===== src/rtl/glitcher_pkg.sv =====
// Shared constants and drain FSM state encoding for the UART transmit queue.
package glitcher_pkg;

    localparam int UART_BYTE_W        = 8;
    localparam int TX_QUEUE_DEPTH_DEF = 16;
    localparam int BUSY_GUARD_CYCLES  = 4;

    typedef enum logic [1:0] {
        DRAIN_IDLE      = 2'd0,
        DRAIN_WAIT_BUSY = 2'd1,
        DRAIN_WAIT_DONE = 2'd2
    } drain_state_t;

endpackage


===== src/rtl/byte_fifo.sv =====
// Byte-wide circular storage with a 1-or-4-byte write port and a 1-byte read.
// Admission decisions are made by the caller; this block trusts push/pop.
module byte_fifo
    import glitcher_pkg::*;
#(
    parameter int DEPTH = TX_QUEUE_DEPTH_DEF
) (
    input  logic                     clk,
    input  logic                     reset,
    input  logic                     push_byte,
    input  logic [UART_BYTE_W-1:0]   byte_in,
    input  logic                     push_word,
    input  logic [31:0]              word_in,
    input  logic                     pop,
    output logic [UART_BYTE_W-1:0]   head,
    output logic [$clog2(DEPTH):0]   count
);

    localparam int AW = $clog2(DEPTH);
    localparam int CW = AW + 1;

    logic [UART_BYTE_W-1:0] mem [DEPTH];
    logic [AW-1:0]          wr_ptr;
    logic [AW-1:0]          rd_ptr;
    logic [CW-1:0]          push_n;
    logic [CW-1:0]          pop_n;

    assign push_n = push_word ? CW'(4) : (push_byte ? CW'(1) : '0);
    assign pop_n  = pop ? CW'(1) : '0;
    assign head   = mem[rd_ptr];

    // Storage write: a word lands MSB first so it also leaves MSB first.
    always_ff @(posedge clk) begin
        if (push_word) begin
            mem[wr_ptr]          <= word_in[31:24];
            mem[wr_ptr + AW'(1)] <= word_in[23:16];
            mem[wr_ptr + AW'(2)] <= word_in[15:8];
            mem[wr_ptr + AW'(3)] <= word_in[7:0];
        end else if (push_byte) begin
            mem[wr_ptr] <= byte_in;
        end
    end

    // Pointers wrap naturally at DEPTH; occupancy tracked separately.
    always_ff @(posedge clk or posedge reset) begin
        if (reset) begin
            wr_ptr <= '0;
            rd_ptr <= '0;
            count  <= '0;
        end else begin
            if (push_word)      wr_ptr <= wr_ptr + AW'(4);
            else if (push_byte) wr_ptr <= wr_ptr + AW'(1);
            if (pop)            rd_ptr <= rd_ptr + AW'(1);
            count <= count + push_n - pop_n;
        end
    end

endmodule


===== src/rtl/tx_byte_queue.sv =====
// UART transmit queue: admission of byte/word pushes, drain FSM that hands
// one byte at a time to the transmitter, and overflow reporting.
// Optional feature macro: TX_QUEUE_DROP_CNT_EN adds a saturating drop_count.
module tx_byte_queue
    import glitcher_pkg::*;
#(
    parameter int DEPTH = TX_QUEUE_DEPTH_DEF
) (
    input  logic                     clk,
    input  logic                     reset,
    input  logic [UART_BYTE_W-1:0]   wr_data,
    input  logic                     wr_en,
    input  logic [31:0]              wr_word,
    input  logic                     wr_word_en,
    output logic [UART_BYTE_W-1:0]   uart_data,
    output logic                     uart_enable,
    input  logic                     uart_ready,
    output logic                     empty,
    output logic                     full,
    output logic [$clog2(DEPTH):0]   free_count,
    output logic                     overflow
`ifdef TX_QUEUE_DROP_CNT_EN
    ,
    output logic [15:0]              drop_count
`endif
);

    localparam int CW = $clog2(DEPTH) + 1;
    localparam int GW = $clog2(BUSY_GUARD_CYCLES);

    drain_state_t           state;
    logic [GW-1:0]          guard_cnt;
    logic [CW-1:0]          count;
    logic [UART_BYTE_W-1:0] head;
    logic                   word_acc, word_drop, byte_acc, byte_drop, pop;

    // Status comes from registered occupancy, so a same-cycle pop never
    // makes room for a push.
    assign empty      = (count == '0);
    assign full       = (count == CW'(DEPTH));
    assign free_count = CW'(DEPTH) - count;

    // Word strobe wins a collision; a word never goes in partially.
    assign word_acc  = wr_word_en && (free_count >= CW'(4));
    assign word_drop = wr_word_en && !word_acc;
    assign byte_acc  = wr_en && !wr_word_en && !full;
    assign byte_drop = wr_en && !byte_acc;

    assign pop = (state == DRAIN_IDLE) && !empty && uart_ready;

    byte_fifo #(.DEPTH(DEPTH)) u_fifo (
        .clk       (clk),
        .reset     (reset),
        .push_byte (byte_acc),
        .byte_in   (wr_data),
        .push_word (word_acc),
        .word_in   (wr_word),
        .pop       (pop),
        .head      (head),
        .count     (count)
    );

    // Drain FSM: strobe one byte, wait for the transmitter to go busy and
    // come back idle; give up waiting for busy after the guard window.
    always_ff @(posedge clk or posedge reset) begin
        if (reset) begin
            state       <= DRAIN_IDLE;
            guard_cnt   <= '0;
            uart_enable <= 1'b0;
            uart_data   <= '0;
        end else begin
            uart_enable <= 1'b0;
            case (state)
                DRAIN_IDLE: begin
                    if (pop) begin
                        uart_enable <= 1'b1;
                        uart_data   <= head;
                        guard_cnt   <= '0;
                        state       <= DRAIN_WAIT_BUSY;
                    end
                end
                DRAIN_WAIT_BUSY: begin
                    if (!uart_ready)
                        state <= DRAIN_WAIT_DONE;
                    else if (guard_cnt == GW'(BUSY_GUARD_CYCLES - 1))
                        state <= DRAIN_IDLE;
                    else
                        guard_cnt <= guard_cnt + GW'(1);
                end
                DRAIN_WAIT_DONE: begin
                    if (uart_ready) state <= DRAIN_IDLE;
                end
                default: state <= DRAIN_IDLE;
            endcase
        end
    end

    // Overflow pulses the cycle after any dropped push.
    always_ff @(posedge clk or posedge reset) begin
        if (reset) overflow <= 1'b0;
        else       overflow <= word_drop || byte_drop;
    end

`ifdef TX_QUEUE_DROP_CNT_EN
    logic [16:0] drop_sum;
    assign drop_sum = {1'b0, drop_count} + 17'(word_drop) + 17'(byte_drop);

    // Saturating count of dropped pushes (a word counts as one).
    always_ff @(posedge clk or posedge reset) begin
        if (reset) drop_count <= '0;
        else       drop_count <= drop_sum[16] ? 16'hFFFF : drop_sum[15:0];
    end
`endif

endmodule


===== config.mk =====
export PLATFORM = asap7
export DESIGN_NAME = tx_byte_queue
export DESIGN_NICKNAME = d
export VERILOG_FILES = /design/src/rtl/glitcher_pkg.sv /design/src/rtl/byte_fifo.sv /design/src/rtl/tx_byte_queue.sv
export SDC_FILE = /design/constraint.sdc
export NUM_CORES = 1
export LEC_CHECK = 0
export ABC_AREA = 1
export BUFFER_PORTS_ARGS = -buffer_cell BUFx2_ASAP7_75t_R
export CORE_UTILIZATION = 45
export CORNER = BC
export CTS_BUF_LIST = BUFx16f_ASAP7_75t_R
export DETAILED_ROUTE_END_ITERATION = 10
export GPL_TIMING_DRIVEN = 0
export SLEW_MARGIN = 20
export SYNTH_ARGS = -nofsm -noshare
export SYNTH_HDL_FRONTEND = slang
export SYNTH_SLANG_ARGS = --single-unit

===== constraint.sdc =====
# times in ps, capacitances in fF
create_clock -name clk -period 330 [get_ports clk]
set_input_delay 82.5 -clock clk [delete_from_list [all_inputs] [get_ports clk]]
set_output_delay 82.5 -clock clk [all_outputs]
set_load 0.5 [all_outputs]

===== asap7_excerpts/config.mk =====
# Some lines of asap7/config.mk
# The design's config.mk overrides what is set with ?=.
export DONT_USE_CELLS          = *x1p*_ASAP7* *xp*_ASAP7*
export DONT_USE_CELLS          += SDF* ICG*
export MIN_ROUTING_LAYER       ?= M2
export MIN_CLK_ROUTING_LAYER   ?= M4
export MAX_ROUTING_LAYER       ?= M7

===== asap7_excerpts/tech.lef =====
# Some lines of asap7/lef/asap7_tech_1x_201209.lef
LAYER M2
  TYPE ROUTING ;
  DIRECTION HORIZONTAL ;
  WIDTH 0.018 ;
  PITCH 0.045 0.036 ;
END M2
LAYER M3
  TYPE ROUTING ;
  DIRECTION VERTICAL ;
  PITCH 0.036 ;
  WIDTH 0.018 ;
END M3
LAYER M4
  TYPE ROUTING ;
  DIRECTION HORIZONTAL ;
  PITCH 0.048 ;
  WIDTH 0.024 ;
END M4
LAYER M5
  TYPE ROUTING ;
  DIRECTION VERTICAL ;
  PITCH 0.048 ;
  WIDTH 0.024 ;
END M5
LAYER M6
  TYPE ROUTING ;
  DIRECTION HORIZONTAL ;
  PITCH 0.064 ;
  WIDTH 0.032 ;
END M6
LAYER M7
  TYPE ROUTING ;
  DIRECTION VERTICAL ;
  PITCH 0.064 ;
  WIDTH 0.032 ;
  TYPE ROUTING ;
  DIRECTION VERTICAL ;
END M7
# Some lines of asap7/lef/asap7sc7p5t_28_R_1x_220121a.lef
SITE asap7sc7p5t
  CLASS CORE ;
  SIZE 0.054 BY 0.270 ;
END asap7sc7p5t

===== asap7_excerpts/setRC.tcl =====
# Some lines of asap7/setRC.tcl
# kohm/um and fF/um, for estimates until the routed wires are extracted.
set_layer_rc -layer M2 -resistance 4.62311E-02 -capacitance 1.84542E-01
set_layer_rc -layer M3 -resistance 3.63251E-02 -capacitance 1.53955E-01
set_layer_rc -layer M4 -resistance 2.03083E-02 -capacitance 1.89434E-01
set_layer_rc -layer M5 -resistance 1.93005E-02 -capacitance 1.71593E-01
set_layer_rc -layer M6 -resistance 1.18619E-02 -capacitance 1.76146E-01
set_layer_rc -layer M7 -resistance 1.25311E-02 -capacitance 1.47030E-01
set_wire_rc -signal -resistance 3.23151E-02 -capacitance 1.73323E-01
set_wire_rc -clock -resistance 5.13971E-02 -capacitance 1.44549E-01

===== asap7_excerpts/cells.lib =====
/* Excerpt of the cell library that the flow read, with its values unchanged. Cells: for some kinds
   of gate, the type with the most instances after synthesis of run 1. Some cells of the worst setup
   path after synthesis of run 1 are included. Delay tables are given for some arcs of that path. Of
   an arc's conditions, only those that set its delay on the path are kept. Further tables are
   examples, with their first few index points only. Units and nominal conditions, the same in each
   file, are given once. Other cells, attributes and tables are omitted. */
/* asap7/lib/NLDM/asap7sc7p5t_AO_RVT_FF_nldm_211120.lib.gz */
library (asap7sc7p5t_AO_RVT_FF_nldm_211120) {
  delay_model : table_lookup;
  capacitive_load_unit (1,ff);
  leakage_power_unit : "1pW";
  time_unit : "1ps";
  voltage_unit : "1V";
  input_threshold_pct_fall : 50;
  input_threshold_pct_rise : 50;
  nom_temperature : 0;
  nom_voltage : 0.77;
  output_threshold_pct_fall : 50;
  output_threshold_pct_rise : 50;
  slew_lower_threshold_pct_fall : 10;
  slew_lower_threshold_pct_rise : 10;
  slew_upper_threshold_pct_fall : 90;
  slew_upper_threshold_pct_rise : 90;
  operating_conditions (PVT_0P77V_0C) {
    process : 1;
    temperature : 0;
    voltage : 0.77;
  }
  cell (AO21x1_ASAP7_75t_R) {
    area : 0.08748;
    leakage_power () {
      value : 82.0151;
    }
    pin (Y) {
      direction : output;
      function : "(A1 * A2) + (B)";
      max_capacitance : 46.08;
    }
    pin (A1) {
      direction : input;
      capacitance : 0.620008;
    }
    pin (A2) {
      direction : input;
      capacitance : 0.634173;
    }
    pin (B) {
      direction : input;
      capacitance : 0.634463;
    }
  }
}
/* asap7/lib/NLDM/asap7sc7p5t_INVBUF_RVT_FF_nldm_220122.lib.gz */
library (asap7sc7p5t_INVBUF_RVT_FF_nldm_211120) {
  cell (INVx1_ASAP7_75t_R) {
    area : 0.04374;
    leakage_power () {
      value : 32.6162;
    }
    pin (Y) {
      direction : output;
      function : "!A";
      max_capacitance : 46.08;
    }
    pin (A) {
      direction : input;
      capacitance : 0.683716;
    }
  }
}
/* asap7/lib/NLDM/asap7sc7p5t_OA_RVT_FF_nldm_211120.lib.gz */
library (asap7sc7p5t_OA_RVT_FF_nldm_211120) {
  cell (OA21x2_ASAP7_75t_R) {
    area : 0.10206;
    leakage_power () {
      value : 118.393;
    }
    pin (Y) {
      direction : output;
      function : "(A1 * B) + (A2 * B)";
      max_capacitance : 92.16;
    }
    pin (A1) {
      direction : input;
      capacitance : 0.618357;
    }
    pin (A2) {
      direction : input;
      capacitance : 0.64849;
    }
    pin (B) {
      direction : input;
      capacitance : 0.636321;
    }
  }
}
/* asap7/lib/NLDM/asap7sc7p5t_SIMPLE_RVT_FF_nldm_211120.lib.gz */
library (asap7sc7p5t_SIMPLE_RVT_FF_nldm_250407) {
  lu_table_template (delay_template_7x7) {
    variable_1 : input_net_transition;
    variable_2 : total_output_net_capacitance;
  }
  power_lut_template (power_template_7x7) {
    variable_1 : input_transition_time;
    variable_2 : total_output_net_capacitance;
  }
  cell (FAx1_ASAP7_75t_R) {
    area : 0.20412;
    pin (CON) {
      direction : output;
      function : "(!A * !B) + (!A * !CI) + (!B * !CI)";
      max_capacitance : 46.08;
      timing () {
        related_pin : "CI";
        timing_sense : negative_unate;
        timing_type : combinational;
        when : "(A * !B)";
        cell_fall (delay_template_7x7) {
          index_1 ("5, 10, 20, 40, 80, 160, 320");
          index_2 ("0.72, 1.44, 2.88, 5.76, 11.52, 23.04, 46.08");
          values ( \
            "10.9892, 14.0294, 19.9788, 31.7355, 55.1373, 101.879, 195.346", \
            "12.4386, 15.5025, 21.48, 33.2613, 56.6808, 103.44, 196.913", \
            "15.3452, 18.5059, 24.4997, 36.3204, 59.7828, 106.553, 200.036", \
            "19.2568, 23.4233, 30.4684, 42.4802, 65.9482, 112.765, 206.252", \
            "24.2047, 29.6151, 38.8998, 53.9053, 78.3794, 125.249, 218.742", \
            "30.1801, 37.2975, 49.3791, 69.267, 100.411, 150.234, 243.798", \
            "37.2115, 46.3424, 62.2412, 88.3059, 129.615, 193.806, 293.949" \
          );
        }
      }
    }
    pin (SN) {
      direction : output;
      function : "(A * B * !CI) + (A * !B * CI) + (!A * B * CI) + (!A * !B * !CI)";
      max_capacitance : 46.08;
    }
    pin (A) {
      direction : input;
      capacitance : 2.04328;
    }
    pin (B) {
      direction : input;
      capacitance : 2.24198;
    }
    pin (CI) {
      direction : input;
      capacitance : 1.65129;
    }
  }
  cell (NAND2x1_ASAP7_75t_R) {
    area : 0.08748;
    cell_leakage_power : 73.0228;
    leakage_power () {
      value : 73.0228;
    }
    pin (Y) {
      direction : output;
      function : "(!A) + (!B)";
      max_capacitance : 46.08;
      internal_power () {
        related_pin : "B";
        rise_power (power_template_7x7) {
          index_1 ("5, 10");
          index_2 ("0.72, 1.44");
          values ( \
            "0.258992, 0.283162", \
            "0.236216, 0.257186" \
          );
        }
      }
    }
    pin (A) {
      direction : input;
      capacitance : 1.07898;
    }
    pin (B) {
      direction : input;
      capacitance : 1.08055;
    }
  }
  cell (NAND2x2_ASAP7_75t_R) {
    area : 0.1458;
    pin (Y) {
      direction : output;
      function : "(!A) + (!B)";
      max_capacitance : 92.16;
      timing () {
        related_pin : "A";
        timing_sense : negative_unate;
        timing_type : combinational;
        cell_rise (delay_template_7x7) {
          index_1 ("5, 10, 20, 40, 80, 160, 320");
          index_2 ("1.44, 2.88, 5.76, 11.52, 23.04, 46.08, 92.16");
          values ( \
            "7.70223, 9.71987, 13.6363, 21.3366, 36.6264, 67.135, 128.084", \
            "9.34862, 11.3785, 15.3199, 23.0438, 38.3531, 68.8662, 129.848", \
            "12.2252, 14.6549, 18.7669, 26.515, 41.8539, 72.3806, 133.367", \
            "16.3774, 19.5022, 24.8643, 33.517, 48.88, 79.4439, 140.475", \
            "22.4811, 26.5498, 33.5988, 44.9362, 62.9085, 93.5507, 154.657", \
            "31.7285, 37.1278, 46.3945, 61.2255, 84.9883, 121.485, 183.076", \
            "46.8582, 53.7978, 65.5195, 85.1937, 116.415, 164.683, 238.864" \
          );
        }
      }
    }
    pin (A) {
      direction : input;
      capacitance : 2.09909;
    }
    pin (B) {
      direction : input;
      capacitance : 2.22176;
    }
  }
}

## Yosys cells after proc, flatten, opt, wreduce, memory -nomap -nowiden

Memory sizes are Yosys's and may differ from the RTL's. A register that Yosys moved wholly into a read port is not among the register bits.
Index checks and enable logic that the tools add are counted.

- Muxes and demuxes: 22
- Order comparisons: 1
- $add $sub $neg: 9
- Equality and inequality tests: 9
- Bitwise gates (word level): 1
- Reductions and logical operators: 20

Operators with widths:

| operator | count |
|---|---|
| $mux W2 | 7 |
| $mux W1 | 9 |
| $add A4 B1 Y4 const B | 2 |
| $add A4 B2 Y4 const B | 2 |
| $mux W4 | 2 |
| $mux W8 | 1 |
| $logic_and A1 B1 Y1 | 7 |
| $ne A2 B2 Y1 const B | 3 |
| $pmux W2 S3 | 1 |
| $add A5 B5 Y5 | 1 |
| $eq A5 B5 Y1 const B | 1 |
| $ge A5 B3 Y1 const B | 1 |
| $logic_not A1 Y1 | 5 |
| $logic_not A5 Y1 | 1 |
| $mux W5 | 1 |
| $sub A5 B5 Y5 | 1 |
| $sub A5 B5 Y5 const A | 1 |
| $add A4 B3 Y4 const B | 1 |
| $eq A2 B2 Y1 const B | 2 |
| $pmux W2 S2 | 1 |
| $reduce_and A4 Y1 | 1 |
| $reduce_bool A2 Y1 | 2 |
| $ne A3 B3 Y1 const B | 1 |
| $reduce_and A3 Y1 | 1 |
| 7 further kinds | 7 |

- Output and inout port bits: 17
- Bits in writable memories: 128
- Bits of input ports: 45
- Memories kept: 1
- Word-level logic and storage cells: 70
- Register bits: 19

Memory list:

| name | words | bits a word | rd ports | clocked after Yosys merged registers in | write ports | line | text |
|---|---|---|---|---|---|---|---|
| u_fifo.mem | 16 | 8 | 1 | 1 | 4 | byte_fifo.sv:22 | `logic [UART_BYTE_W-1:0] mem [DEPTH];` |

## Logic depth before layout (Yosys ltp)

Gate-level depths: netlist of run 1.

- Depth after elaboration: 7
- Depth in mapped cells: 14
- Gate-level depth less buffers: 11

## Cells and area by module

From an unflattened synthesis of run 1, not the netlist that was laid out.

- Cell total of the unflattened synthesis: 1924
- Area, all modules: 226.544 sq um

Modules (own cells, without submodules):

| module | area an instance (sq um) | cells each | instances | sequential area each (sq um) |
|---|---|---|---|---|
| byte_fifo | 213.845 | 1832 | 1 | 42.253 |
| tx_byte_queue | 12.699 | 92 | 1 | 5.307 |

## Least setup slack after synthesis of run 1

Ideal clock, no wire load.

- Kind: input to register
- Start: in wr_word_en
- End: reg u_fifo.count[4]
- Slack: 39.3 ps
- Data required time: 315.3 ps
- Arrival time: 276.0 ps
- Path buffers: 1
- Stages on the path: 11
- Library setup time: 14.7 ps
- Cell sequence: INVx1 -> AND2x2 -> NAND2x2 -> BUFx2 -> INVx1 -> NAND2x1 -> FAx1 -> INVx1 -> NOR3x1 -> AOI21x1 -> XOR2x2

- Cells in the longest elaborated chain, start to end: 7
- Elaborated cells between the ends (all ways): 8
- Those cells by class: add/sub: 2; mux: 2; reduce/logical: 4

Ends and longest elaborated chain:

| item | line | text |
|---|---|---|
| from (decl) | tx_byte_queue.sv:14 | `input logic wr_word_en,` |
| $logic_not A1 Y1 | tx_byte_queue.sv:46 | `assign byte_acc = wr_en && !wr_word_en && !full;` |
| $logic_and A1 B1 Y1 (2 in series) | tx_byte_queue.sv:46 |  |
| $mux W1 | byte_fifo.sv:28 | `assign push_n = push_word ? CW'(4) : (push_byte ? CW'(1) : '0);` |
| $mux W5 * | byte_fifo.sv:28 |  |
| $add A5 B5 Y5 * | byte_fifo.sv:54 | `count <= count + push_n - pop_n;` |
| $sub A5 B5 Y5 * | byte_fifo.sv:54 |  |
| to (signal assigned) | byte_fifo.sv:54 |  |
| to (decl) | byte_fifo.sv:16 | `output logic [$clog2(DEPTH):0] count` |

Every way passes the cells marked *; elsewhere a longest branch is shown, timed or not.
A chain may end at the register's enable or synchronous reset.

## Worst setup path in the final report of run 1

- Start: reg u_fifo.count[2]
- End: reg u_fifo.count[4]

- Cells in the longest elaborated chain, start to end: 7
- Elaborated cells between the ends (all ways): 15
- Those cells by class: add/sub: 3; order compare: 1; eq/ne: 1; mux: 3; reduce/logical: 7

Ends and longest elaborated chain:

| item | line |
|---|---|
| branches (longest 6 deep; another with $sub A5 B5 Y5) | n/a |
| $sub A5 B5 Y5 * | byte_fifo.sv:54 |

Mark *: on every way between the ends.

## The excerpt's cells in the synthesized netlist of run 1

Instances and area:

| library cell | count | area of all instances (sq um) |
|---|---|---|
| NAND2x1 | 261 | 22.832 |
| INVx1 | 214 | 9.360 |
| AO21x1 | 195 | 17.059 |
| OA21x2 | 187 | 19.085 |
| NAND2x2 | 8 | 1.166 |
| FAx1 | 1 | 0.204 |
| types not in the excerpt (26) | 909 | 130.258 |
| all cells | 1775 | 199.965 |

## Slew, load and delay along the worst setup path after synthesis of run 1

Ideal clock, no wire load.

- Kind: input to register
- Arrival at the input port: 82.5 ps

Arc by arc:

| library cell | pins | edges | input transition (ps) | fanout | output load (fF) | cell delay (ps) | arrival at the output (ps) |
|---|---|---|---|---|---|---|---|
| INVx1 | A->Y | rise->fall | 0.0 | 4 | 3.37 | 9.2 | 91.7 |
| AND2x2 | A->Y | fall->fall | 17.3 | 1 | 2.04 | 19.8 | 111.6 |
| NAND2x2 | A->Y | fall->rise | 8.8 | 10 | 9.91 | 20.5 | 132.1 |
| BUFx2 | A->Y | rise->rise | 34.9 | 10 | 8.26 | 29.7 | 161.8 |
| INVx1 | A->Y | rise->fall | 27.8 | 4 | 3.81 | 18.5 | 180.2 |
| NAND2x1 | A->Y | fall->rise | 24.2 | 1 | 1.65 | 16.3 | 196.6 |
| FAx1 | CI->CON | rise->fall | 18.6 | 2 | 1.76 | 19.4 | 216.0 |
| INVx1 | A->Y | fall->rise | 29.1 | 1 | 1.35 | 12.9 | 228.8 |
| NOR3x1 | B->Y | rise->fall | 15.5 | 1 | 1.09 | 12.3 | 241.1 |
| AOI21x1 | A2->Y | fall->rise | 17.6 | 1 | 0.92 | 10.7 | 251.9 |
| XOR2x2 | A->Y | rise->rise | 12.7 | 1 | 0.62 | 24.2 | 276.0 |

- Arrival time: 276.0 ps
- Data required time: 315.3 ps
- Slack: 39.3 ps

==> impl_metrics.env, run 1 <==
export IMPL_status="finished clean"
export IMPL_avgRoutedWirePerCell_um=3.29
export IMPL_synth_main_ff_cell="DFFHQNx1"
export IMPL_io_pins=62
export IMPL_tightestPinTransition_ps=179
export IMPL_design_core_area_um2=437
export IMPL_yosys_top_cells_area="DFFHQNx1, NAND2x1, AOI21x1"
export IMPL_slew_headroom_pct=43.9
export IMPL_nNetsFinal=1933
export IMPL_grt_ovfl_total=0
export IMPL_fp_row_count=77
export IMPL_area_growth_pct=8.59
export IMPL_htree_num_levels=4
export IMPL_synthTopCellsByCount="NAND2x1, INVx1, AO21x1"
export IMPL_root_buffer="BUFx16f"
export IMPL_seq_area_frac_synth_pct=23.8
export IMPL_drive_gt1_share_pct=27.2
export IMPL_syn_inst=1775
export IMPL_io_buffer_count=60
export IMPL_start_util_pct=45.8
export IMPL_numCtsBuffers=17
export IMPL_setup_violations=0
export IMPL_ant_nets=0
export IMPL_die_w_um=23.1
export IMPL_netlist_area_um2=200
export IMPL_worstPathArrival_ps=348
export IMPL_async_reset_ff_share_pct=17.4
export IMPL_drtIter0Drc=276
export IMPL_yosys_warnings=1
export IMPL_routed_wl_mm=6.76
export IMPL_crit_start="u_fifo.count[2]"
export IMPL_grt_pass1_wl_mm=9.45
export IMPL_dp_hpwl_mm=5.09
export IMPL_maxCapViolCount=0
export IMPL_vias=17100
export IMPL_grt_max_degree=28
export IMPL_clkTransAtPathRegs_ps=10
export IMPL_yosys_area_top_type_share_pct=18.7
export IMPL_hp_start="guard_cnt[1]"
export IMPL_die_area_um2=533
export IMPL_drc_errors=0
export IMPL_gp_congestion=0.624
export IMPL_startpoint_type="flop"
export IMPL_finalCritPeriodShare_pct=95.4
export IMPL_timing_hold_ws_ps=40.6
export IMPL_grt_pass1_vias=14700
export IMPL_slew_viol_final=0
export IMPL_critPathCaptureType="flop"
export IMPL_synthMostInstantiatedCell="NAND2x1"
export IMPL_powerDensity_mw_per_mm2=28900
export IMPL_min_path_type="reg2reg"
export IMPL_die_h_um=23.1
export IMPL_cts_tree="done"
export IMPL_cts_sinks=155
export IMPL_hold_viol=0
export IMPL_yosysTopAreaCell="DFFHQNx1"
export IMPL_syn_avg_cell_area_um2=0.113
export IMPL_grtUsageTotal_pct=15.1
export IMPL_clk_latency_ps=49
export IMPL_post_route_min_period_ps=315
export IMPL_cp_max_fo=10
export IMPL_leakage_nw=146
export IMPL_rsz0062_at_grt="false"
export IMPL_ys_types=32
export IMPL_synth_seq_cells=155
export IMPL_clockBufferDepth=2
export IMPL_clock_skew_ps=5.15
export IMPL_setup_slack_ps=15.2
export IMPL_diodes=0
export IMPL_max_freq_ghz=3.18
export IMPL_r2r_start="u_fifo.count[2]"
export IMPL_crit_required_ps=364
export IMPL_path_class="reg2reg"
export IMPL_cts_hold_buf=0
export IMPL_via_per_inst=8.31
export IMPL_dp_slack_ps=-39.4
export IMPL_peakVddDrop_mv=8.05
export IMPL_firstDrtPassIters=4
[cells by family (layout without fill, tap and decap cells)]
logic type / Yosys count / in the layout / share of synthesized area (%)
fa+ha+maj: 1 / 1 / 0.102
other cells: 1 / 27 / 0.0219
flops: 155 / 155 / 23.8
xor+xnor: 15 / 15 / 1.20
buf+inv: 360 / 459 / 10.3
simple gates: 428 / 428 / 19.7
compound gates: 815 / 815 / 44.9
[flip-flops by register name (all words and copies together) (netlist names)]
| register | cells |
|---|---|
| uart_data | 8 |
| state | 2 |
| u_fifo.wr_ptr | 4 |
| u_fifo.mem | 128 |
| guard_cnt | 2 |
| overflow | 1 |
| u_fifo.count | 5 |
| uart_enable | 1 |
| u_fifo.rd_ptr | 4 |
[final cells by class]
cell class	instances	area [um2]
well taps	154	4.49
tie cells	27	1.18
clock inverters	15	1.02
clock buffers	17	5.45
plain buffers	139	10.8
flip-flops and latches	155	47.6
fillers	2510	220
repair buffers	67	5.04
inverters	221	9.81
multi-input cells	1259	132
[routing by layer]
| layer | vias up | GRT usage [%] | wire length, um |
|---|---|---|---|
| M1 | 6131 | - | - |
| M7 | - | 0 | 0 |
| M2 | 9528 | 33.5 | 2350 |
| M4 | 142 | 3.73 | 775 |
| M5 | 4 | 3.76 | 216 |
| M6 | 0 | 0 | 4 |
| M3 | 1271 | 32.3 | 3410 |
[worst max-delay path, stage by stage (launching register included)]
cell and delay (ps):
DFFASRHQNx1 53, INVx1 20, NOR2x2 15, NAND2x2 15, NAND2x2 21, BUFx3 30, INVx1 25, NAND2x1 20
FAx1 21, INVx1 14, NOR3x1 13, AOI21x1 11, XOR2x2 25
[final timing paths]
path	endpoint	slack (ps)	cells past startpoint
min in group asynchronous	uart_enable	79	2
max in group asynchronous	u_fifo.wr_ptr[2]	220	2
worst min-delay path	guard_cnt[1]	41	1
worst max-delay path	u_fifo.count[4]	15	12
worst max register to register	u_fifo.count[4]	15	12
worst min register to register	guard_cnt[1]	41	1
[repair_timing]
| item | 4_1_cts | 5_1_grt |
|---|---|---|
| setup buffers | 4 | 3 |
| pin swaps | 1 | 0 |
| endpoints found under the hold margin | 0 | 0 |
| gates resized for setup | 2 | 0 |
| setup endpoints to repair | 12 | 1 |
[cell usage in the layout, fill, tap and decap left out, types with 3 or more instances in the layout]
cell / netlist / final
AOI21x1: 170 / 170
BUFx16f: 0 / 17
AND2x2: 44 / 44
OR2x2: 4 / 4
NAND2x1: 261 / 261
AO22x1: 6 / 6
BUFx3: 10 / 17
INVx4: 1 / 3
AND3x1: 12 / 12
AO221x1: 16 / 16
INVx1: 214 / 218
TIEHIx1: 1 / 27
BUFx2: 123 / 182
NOR2x2: 16 / 16
INVx3: 0 / 5
OA21x2: 187 / 187
BUFx6f: 5 / 6
AO21x1: 195 / 195
INVx2: 6 / 8
XOR2x2: 14 / 14
OAI22x1: 88 / 88
NOR2x1: 77 / 77
DFFHQNx1: 128 / 128
DFFASRHQNx1: 27 / 27
NAND2x2: 8 / 8
OAI21x1: 152 / 152
[per-stage QoR]
stage / setup TNS, ps / instances / util, % / total power, mW / cell area [um2]
after detailed placement: -549 / 2015 / 48.1 / 5.40 / 210
after CTS: 0 / 2051 / 49.7 / 6.22 / 217
final: 0 / 2054 / 49.7 / 6.26 / 217
after floorplan: 0 / 1801 / - / 4.82 / 201
after global placement: -516 / 2015 / 48.1 / 5.37 / 210
after global routing: 0 / 2054 / 49.7 / 6.44 / 217
[power breakdown]
group | internal (mW) | switching, mW
logic | 1.56 | 2.32
registers | 1.38 | 0.172
clock network | 0.489 | 0.343
total | 3.43 | 2.84
(Power assumes the default switching activity.)
==> run 2, diff against run 1 <==
- REMOVE_ABC_BUFFERS: unset -> 1
==> impl_metrics.env, run 2 (synthesis gave the netlist of run 1 again) <==
export IMPL_io_pins=62
export IMPL_io_buffer_count=61
export IMPL_htree_num_levels=4
export IMPL_start_util_pct=45.8
export IMPL_diodes=0
export IMPL_leakage_nw=146
export IMPL_via_per_inst=8.40
export IMPL_cts_hold_buf=0
export IMPL_dp_slack_ps=-240
export IMPL_placed_cells=1879
export IMPL_reg_top3="u_fifo.mem (128), uart_data (8), u_fifo.count (5)"
export IMPL_slew_headroom_pct=41.5
export IMPL_max_stage_delay_ps=111
export IMPL_hold_viol=0
export IMPL_avgRoutedWirePerCell_um=3.18
export IMPL_finalCritPeriodShare_pct=99.2
export IMPL_firstDrtPassIters=4
export IMPL_cp_depth=6
export IMPL_min_path_type="reg2reg"
export IMPL_root_buffer="BUFx16f"
export IMPL_cts_sinks=155
export IMPL_clockBufferDepth=2
export IMPL_rsz0062_at_grt="false"
export IMPL_status="finished clean"
export IMPL_cp_num_buf_inv=1
export IMPL_cts_tree="done"
export IMPL_routed_wl_mm=6.34
export IMPL_powerDensity_mw_per_mm2=29200
export IMPL_multi_input_area_um2=134
export IMPL_nNetsFinal=1869
export IMPL_area_growth_pct=7.89
export IMPL_whs_path_depth=1
export IMPL_peakVddDrop_mv=9.35
export IMPL_max_freq_ghz=3.05
export IMPL_vias=16700
export IMPL_path_class="reg2reg"
export IMPL_cp_max_fo=21
export IMPL_grtUsageTotal_pct=14.1
export IMPL_clk_latency_ps=59
export IMPL_fp_row_count=77
export IMPL_grt_pass1_wl_mm=8.98
export IMPL_top_register="u_fifo.mem"
export IMPL_design_core_area_um2=437
export IMPL_die_area_um2=533
export IMPL_grt_max_degree=35
export IMPL_ant_nets=0
export IMPL_crit_top_cell="AOI21x1"
export IMPL_gp_congestion=0.612
export IMPL_numCtsBuffers=17
export IMPL_layout_common_cells="NAND2x1, INVx1, AO21x1"
export IMPL_drive_gt1_share_pct=26.6
export IMPL_grt_ovfl_total=0
export IMPL_regArea_um2=47.6
export IMPL_die_h_um=23.1
export IMPL_clock_skew_ps=17.0
export IMPL_fin_cells=1990
export IMPL_final_common_cell="NAND2x1"
export IMPL_startpoint_type="flop"
export IMPL_slew_viol_final=0
export IMPL_slowest_stage="DFFASRHQNx1"
export IMPL_dp_hpwl_mm=3.85
export IMPL_maxCapViolCount=0
export IMPL_crit_family="flip-flops"
export IMPL_largest_reg_flops=128
export IMPL_die_w_um=23.1
export IMPL_rr_worst_depth=6
export IMPL_critPathCaptureType="flop"
export IMPL_worstPathArrival_ps=365
export IMPL_drtIter0Drc=355
export IMPL_tightestPinTransition_ps=187
export IMPL_clkTransAtPathRegs_ps=10
export IMPL_n_fill_cell=2417
export IMPL_crit_required_ps=367
export IMPL_setup_slack_ps=2.55
export IMPL_setup_violations=0
export IMPL_path_cells="NOR2x2 -> INVx2 -> OA21x2 -> AOI21x1 -> OAI21x1 -> AOI21x1"
export IMPL_post_route_min_period_ps=327
export IMPL_drc_errors=0
export IMPL_grt_pass1_vias=14100
-- run 2: changes by cell type in the layout (fill, tap and decap cells not counted), moves of 7 or more --
cell    before  now
INVx3        5   12
INVx1      218  199
NOR2x2      16   32
BUFx2      182   61
BUFx3       17   55
NOR2x1      77   69
-- run 2: layer usage --
layer	routed length, um	GRT usage (%)	vias to the layer above
M2	2250	33.2	9339
M5	137	2.77	4
M6	4	0	2
M1	-	-	6015
M4	857	4.16	111
M3	3090	28.6	1254
M7	3	0	-
-- run 2: layout make-up --
| class | count | area share [%] |
|---|---|---|
| clock buffers | 17 | 2.53 |
| clock inverters | 15 | 0.487 |
| inverters | 221 | 4.90 |
| multi-input cells | 1270 | 62.1 |
| flip-flops and latches | 155 | 22.0 |
| well taps | 154 | 2.08 |
| tie cells | 27 | 0.547 |
| repair buffers | 128 | 5.17 |
| repair inverters | 3 | 0.122 |
-- run 2: final timing paths --
check,startpoint,slack [ps],to
min in group asynchronous,reset,80,state[1]
setup / recovery,u_fifo.rd_ptr[1],3,uart_data[2]
hold / removal,guard_cnt[1],40,guard_cnt[1]
max in group asynchronous,reset,215,uart_data[0]
setup reg to reg,u_fifo.rd_ptr[1],3,uart_data[2]
hold reg to reg,guard_cnt[1],40,guard_cnt[1]
-- run 2: per-stage QoR --
stage	cell area [um2]	hold WS (ps)	util, %	total power, mW	TNS [ps]
after detailed placement	200	40.5	45.7	5.30	-24635
after global placement	199	39.5	45.6	5.26	-25697
after floorplan	190	38.0	-	4.72	-12040
final	216	40.3	49.4	6.30	0
after global routing	216	42.3	49.4	6.48	0
after CTS	214	40.6	48.9	6.22	0
-- run 2: timing repair --
item                                    4_1_cts  5_1_grt
pin swaps                                    21        1
gates cloned                                 13        1
setup buffers                                44       21
gates resized for setup                      69       11
endpoints found under the setup margin      138      100
-- run 2: worst reg2reg max path: cells and delay by family (launching register included) --
family | cells | stage delay (ps)
flip-flops | 1 | 111
AO/OA/AOI/OAI | 4 | 72
AND/OR/NAND/NOR | 1 | 76
buffers and inverters | 1 | 61
-- run 2: power by group --
group / switching (mW) / internal [mW] / total [mW] / leakage, nW
clock network: 0.346 / 0.494 / 0.840 / 6.23
registers: 0.227 / 1.38 / 1.60 / 23.2
logic: 2.24 / 1.62 / 3.86 / 117
total: 2.82 / 3.49 / 6.30 / 146
==> run 3, diff against run 2 <==
- CORE_MARGIN: unset -> 1.5
==> impl_metrics.env, run 3 (synthesis gave the netlist of run 1 again) <==
export IMPL_status="finished clean"
export IMPL_diodes=0
export IMPL_start_util_pct=45.7
export IMPL_cts_hold_buf=0
export IMPL_max_stage_delay_ps=107
export IMPL_slew_headroom_pct=44.4
export IMPL_regArea_um2=47.6
export IMPL_area_growth_pct=8.18
export IMPL_grt_max_degree=35
export IMPL_top_register="u_fifo.mem"
export IMPL_htree_num_levels=4
export IMPL_grtUsageTotal_pct=12.7
export IMPL_drc_errors=0
export IMPL_ant_nets=0
export IMPL_critPathCaptureType="flop"
export IMPL_clkTransAtPathRegs_ps=10
export IMPL_grt_pass1_vias=14100
export IMPL_cp_num_buf_inv=1
export IMPL_min_to="guard_cnt[1]"
export IMPL_nNetsFinal=1866
export IMPL_clock_power_share_pct=13.3
export IMPL_maxCapViolCount=0
export IMPL_via_per_inst=8.40
export IMPL_grtUsagem2_pct=29.9
export IMPL_p_sw_mw=2.82
export IMPL_clock_skew_ps=20.3
export IMPL_avgRoutedWirePerCell_um=3.16
export IMPL_routedLengthm2_mm=2.29
export IMPL_design_core_area_um2=438
export IMPL_slowest_stage="DFFASRHQNx1"
export IMPL_p_comb_share_pct=61.3
export IMPL_cp_max_fo=21
export IMPL_startpoint_type="flop"
export IMPL_vias=16700
export IMPL_gp_congestion=0.609
export IMPL_path_cells="INVx1 -> AO21x1 -> AO21x1 -> OA21x2 -> AOI21x1 -> OAI21x1 -> AOI21x1"
export IMPL_crit_family="flip-flops"
export IMPL_use_m3_pct=26.0
export IMPL_multi_input_area_um2=134
export IMPL_cts_tree="done"
export IMPL_numCtsBuffers=17
export IMPL_crit_start="u_fifo.rd_ptr[1]"
export IMPL_fp_row_count=77
export IMPL_die_h_um=24.1
export IMPL_cell_internal_pwr_mw=3.50
export IMPL_die_w_um=24.1
export IMPL_stdcell_area_um2=216
export IMPL_cts_sinks=155
export IMPL_hp_start="guard_cnt[1]"
export IMPL_leakage_nw=148
export IMPL_largest_reg_flops=128
export IMPL_grt_pass1_wl_mm=8.94
export IMPL_rr_worst_depth=7
export IMPL_whs_path_depth=1
export IMPL_max_freq_ghz=3.04
export IMPL_reg2reg_to="uart_data[2]"
export IMPL_pwr_share_seq_pct=25.4
export IMPL_min_path_type="reg2reg"
export IMPL_placed_cell_area_um2=200
export IMPL_dp_hpwl_mm=3.89
export IMPL_drive_gt1_share_pct=26.5
export IMPL_hold_viol=0
export IMPL_drtIter0Drc=221
export IMPL_layout_common_cells="NAND2x1, INVx1, AO21x1"
export IMPL_io_buffer_count=61
export IMPL_n_fill_cell=2467
export IMPL_grt_ovfl_total=0
export IMPL_finalCritPeriodShare_pct=99.8
export IMPL_peakVddDrop_mv=11.5
export IMPL_clk_latency_ps=62
export IMPL_final_common_cell="NAND2x1"
export IMPL_slew_viol_final=0
export IMPL_dr_wl_m4_um=801
export IMPL_tightestPinTransition_ps=178
export IMPL_powerDensity_mw_per_mm2=29200
export IMPL_crit_required_ps=361
export IMPL_use_m4_pct=3.64
export IMPL_clockBufferDepth=2
export IMPL_final_util_pct=49.4
export IMPL_busiest_layer="M2"
export IMPL_post_route_min_period_ps=329
export IMPL_die_area_um2=580
export IMPL_firstDrtPassIters=5
export IMPL_m3_length_mm=3.08
export IMPL_r2r_start="u_fifo.rd_ptr[1]"
export IMPL_p_sw_share_pct=44.6
export IMPL_r2r_slack_ps=0.5
export IMPL_reg_top3="u_fifo.mem (128), uart_data (8), u_fifo.count (5)"
export IMPL_worstPathArrival_ps=360
export IMPL_routed_wl_mm=6.28
export IMPL_path_class="reg2reg"
export IMPL_io_pins=62
export IMPL_setup_violations=0
export IMPL_root_buffer="BUFx16f"
[run 3: cell count changes in the layout (fill, tap and decap cells not counted), sizes merged]
cell,change
INV,-2
NAND2,-1
[run 3: per-layer routing]
layer | up-vias | part of all wire (%)
M2 | 9349 | 36
M7 | - | 0
M5 | 4 | 1.7
M1 | 6007 | -
M3 | 1245 | 49
M6 | 0 | 0.032
M4 | 83 | 13
[run 3: final cells by class]
cell class	instances	area share (%)
tie cells	27	0.546
multi-input cells	1269	62.0
flip-flops and latches	155	22.0
repair inverters	1	0.0404
inverters	221	4.87
clock inverters	15	0.499
repair buffers	128	5.51
well taps	154	2.08
clock buffers	17	2.52
[run 3: power groups by stage]
stage,clock (mW),sequential (mW),combinational [mW]
after floorplan,0,1.62,3.10
after global placement,0,1.67,3.60
after detailed placement,0,1.63,3.68
after CTS,0.839,1.61,3.79
after global routing,0.873,1.62,4.02
final,0.844,1.61,3.88
[run 3: per-stage QoR]
step	total power [mW]	TNS [ps]	hold slack, ps	worst slack (ps)	instances
3_3_place_gp	5.27	-25723	39.7	-260	1877
6_report	6.33	0	39.3	0.545	1987
5_1_grt	6.51	-0.895	40.5	-0.895	1987
4_1_cts	6.24	0	39.7	0.198	1968
3_5_place_dp	5.32	-24536	39.5	-239	1884
2_1_floorplan	4.72	-12040	38.0	-139	1662
[run 3: worst max-delay path by stage]
stage / to / slack [ps] / cells after the start
floorplan: u_fifo.mem[4][7] / -139 / 9
global placement: uart_data[2] / -260 / 7
detailed placement: u_fifo.mem[4][7] / -239 / 10
CTS: u_fifo.mem[13][3] / 0.2 / 11
global route: u_fifo.mem[3][1] / -0.9 / 12
finish: uart_data[2] / 0.5 / 7
[run 3: repair_timing]
item,4_1_cts,5_1_grt
endpoints found under the setup margin,138,85
setup buffers,43,17
pin swaps,22,3
gates cloned,9,2
gates resized for setup,67,15
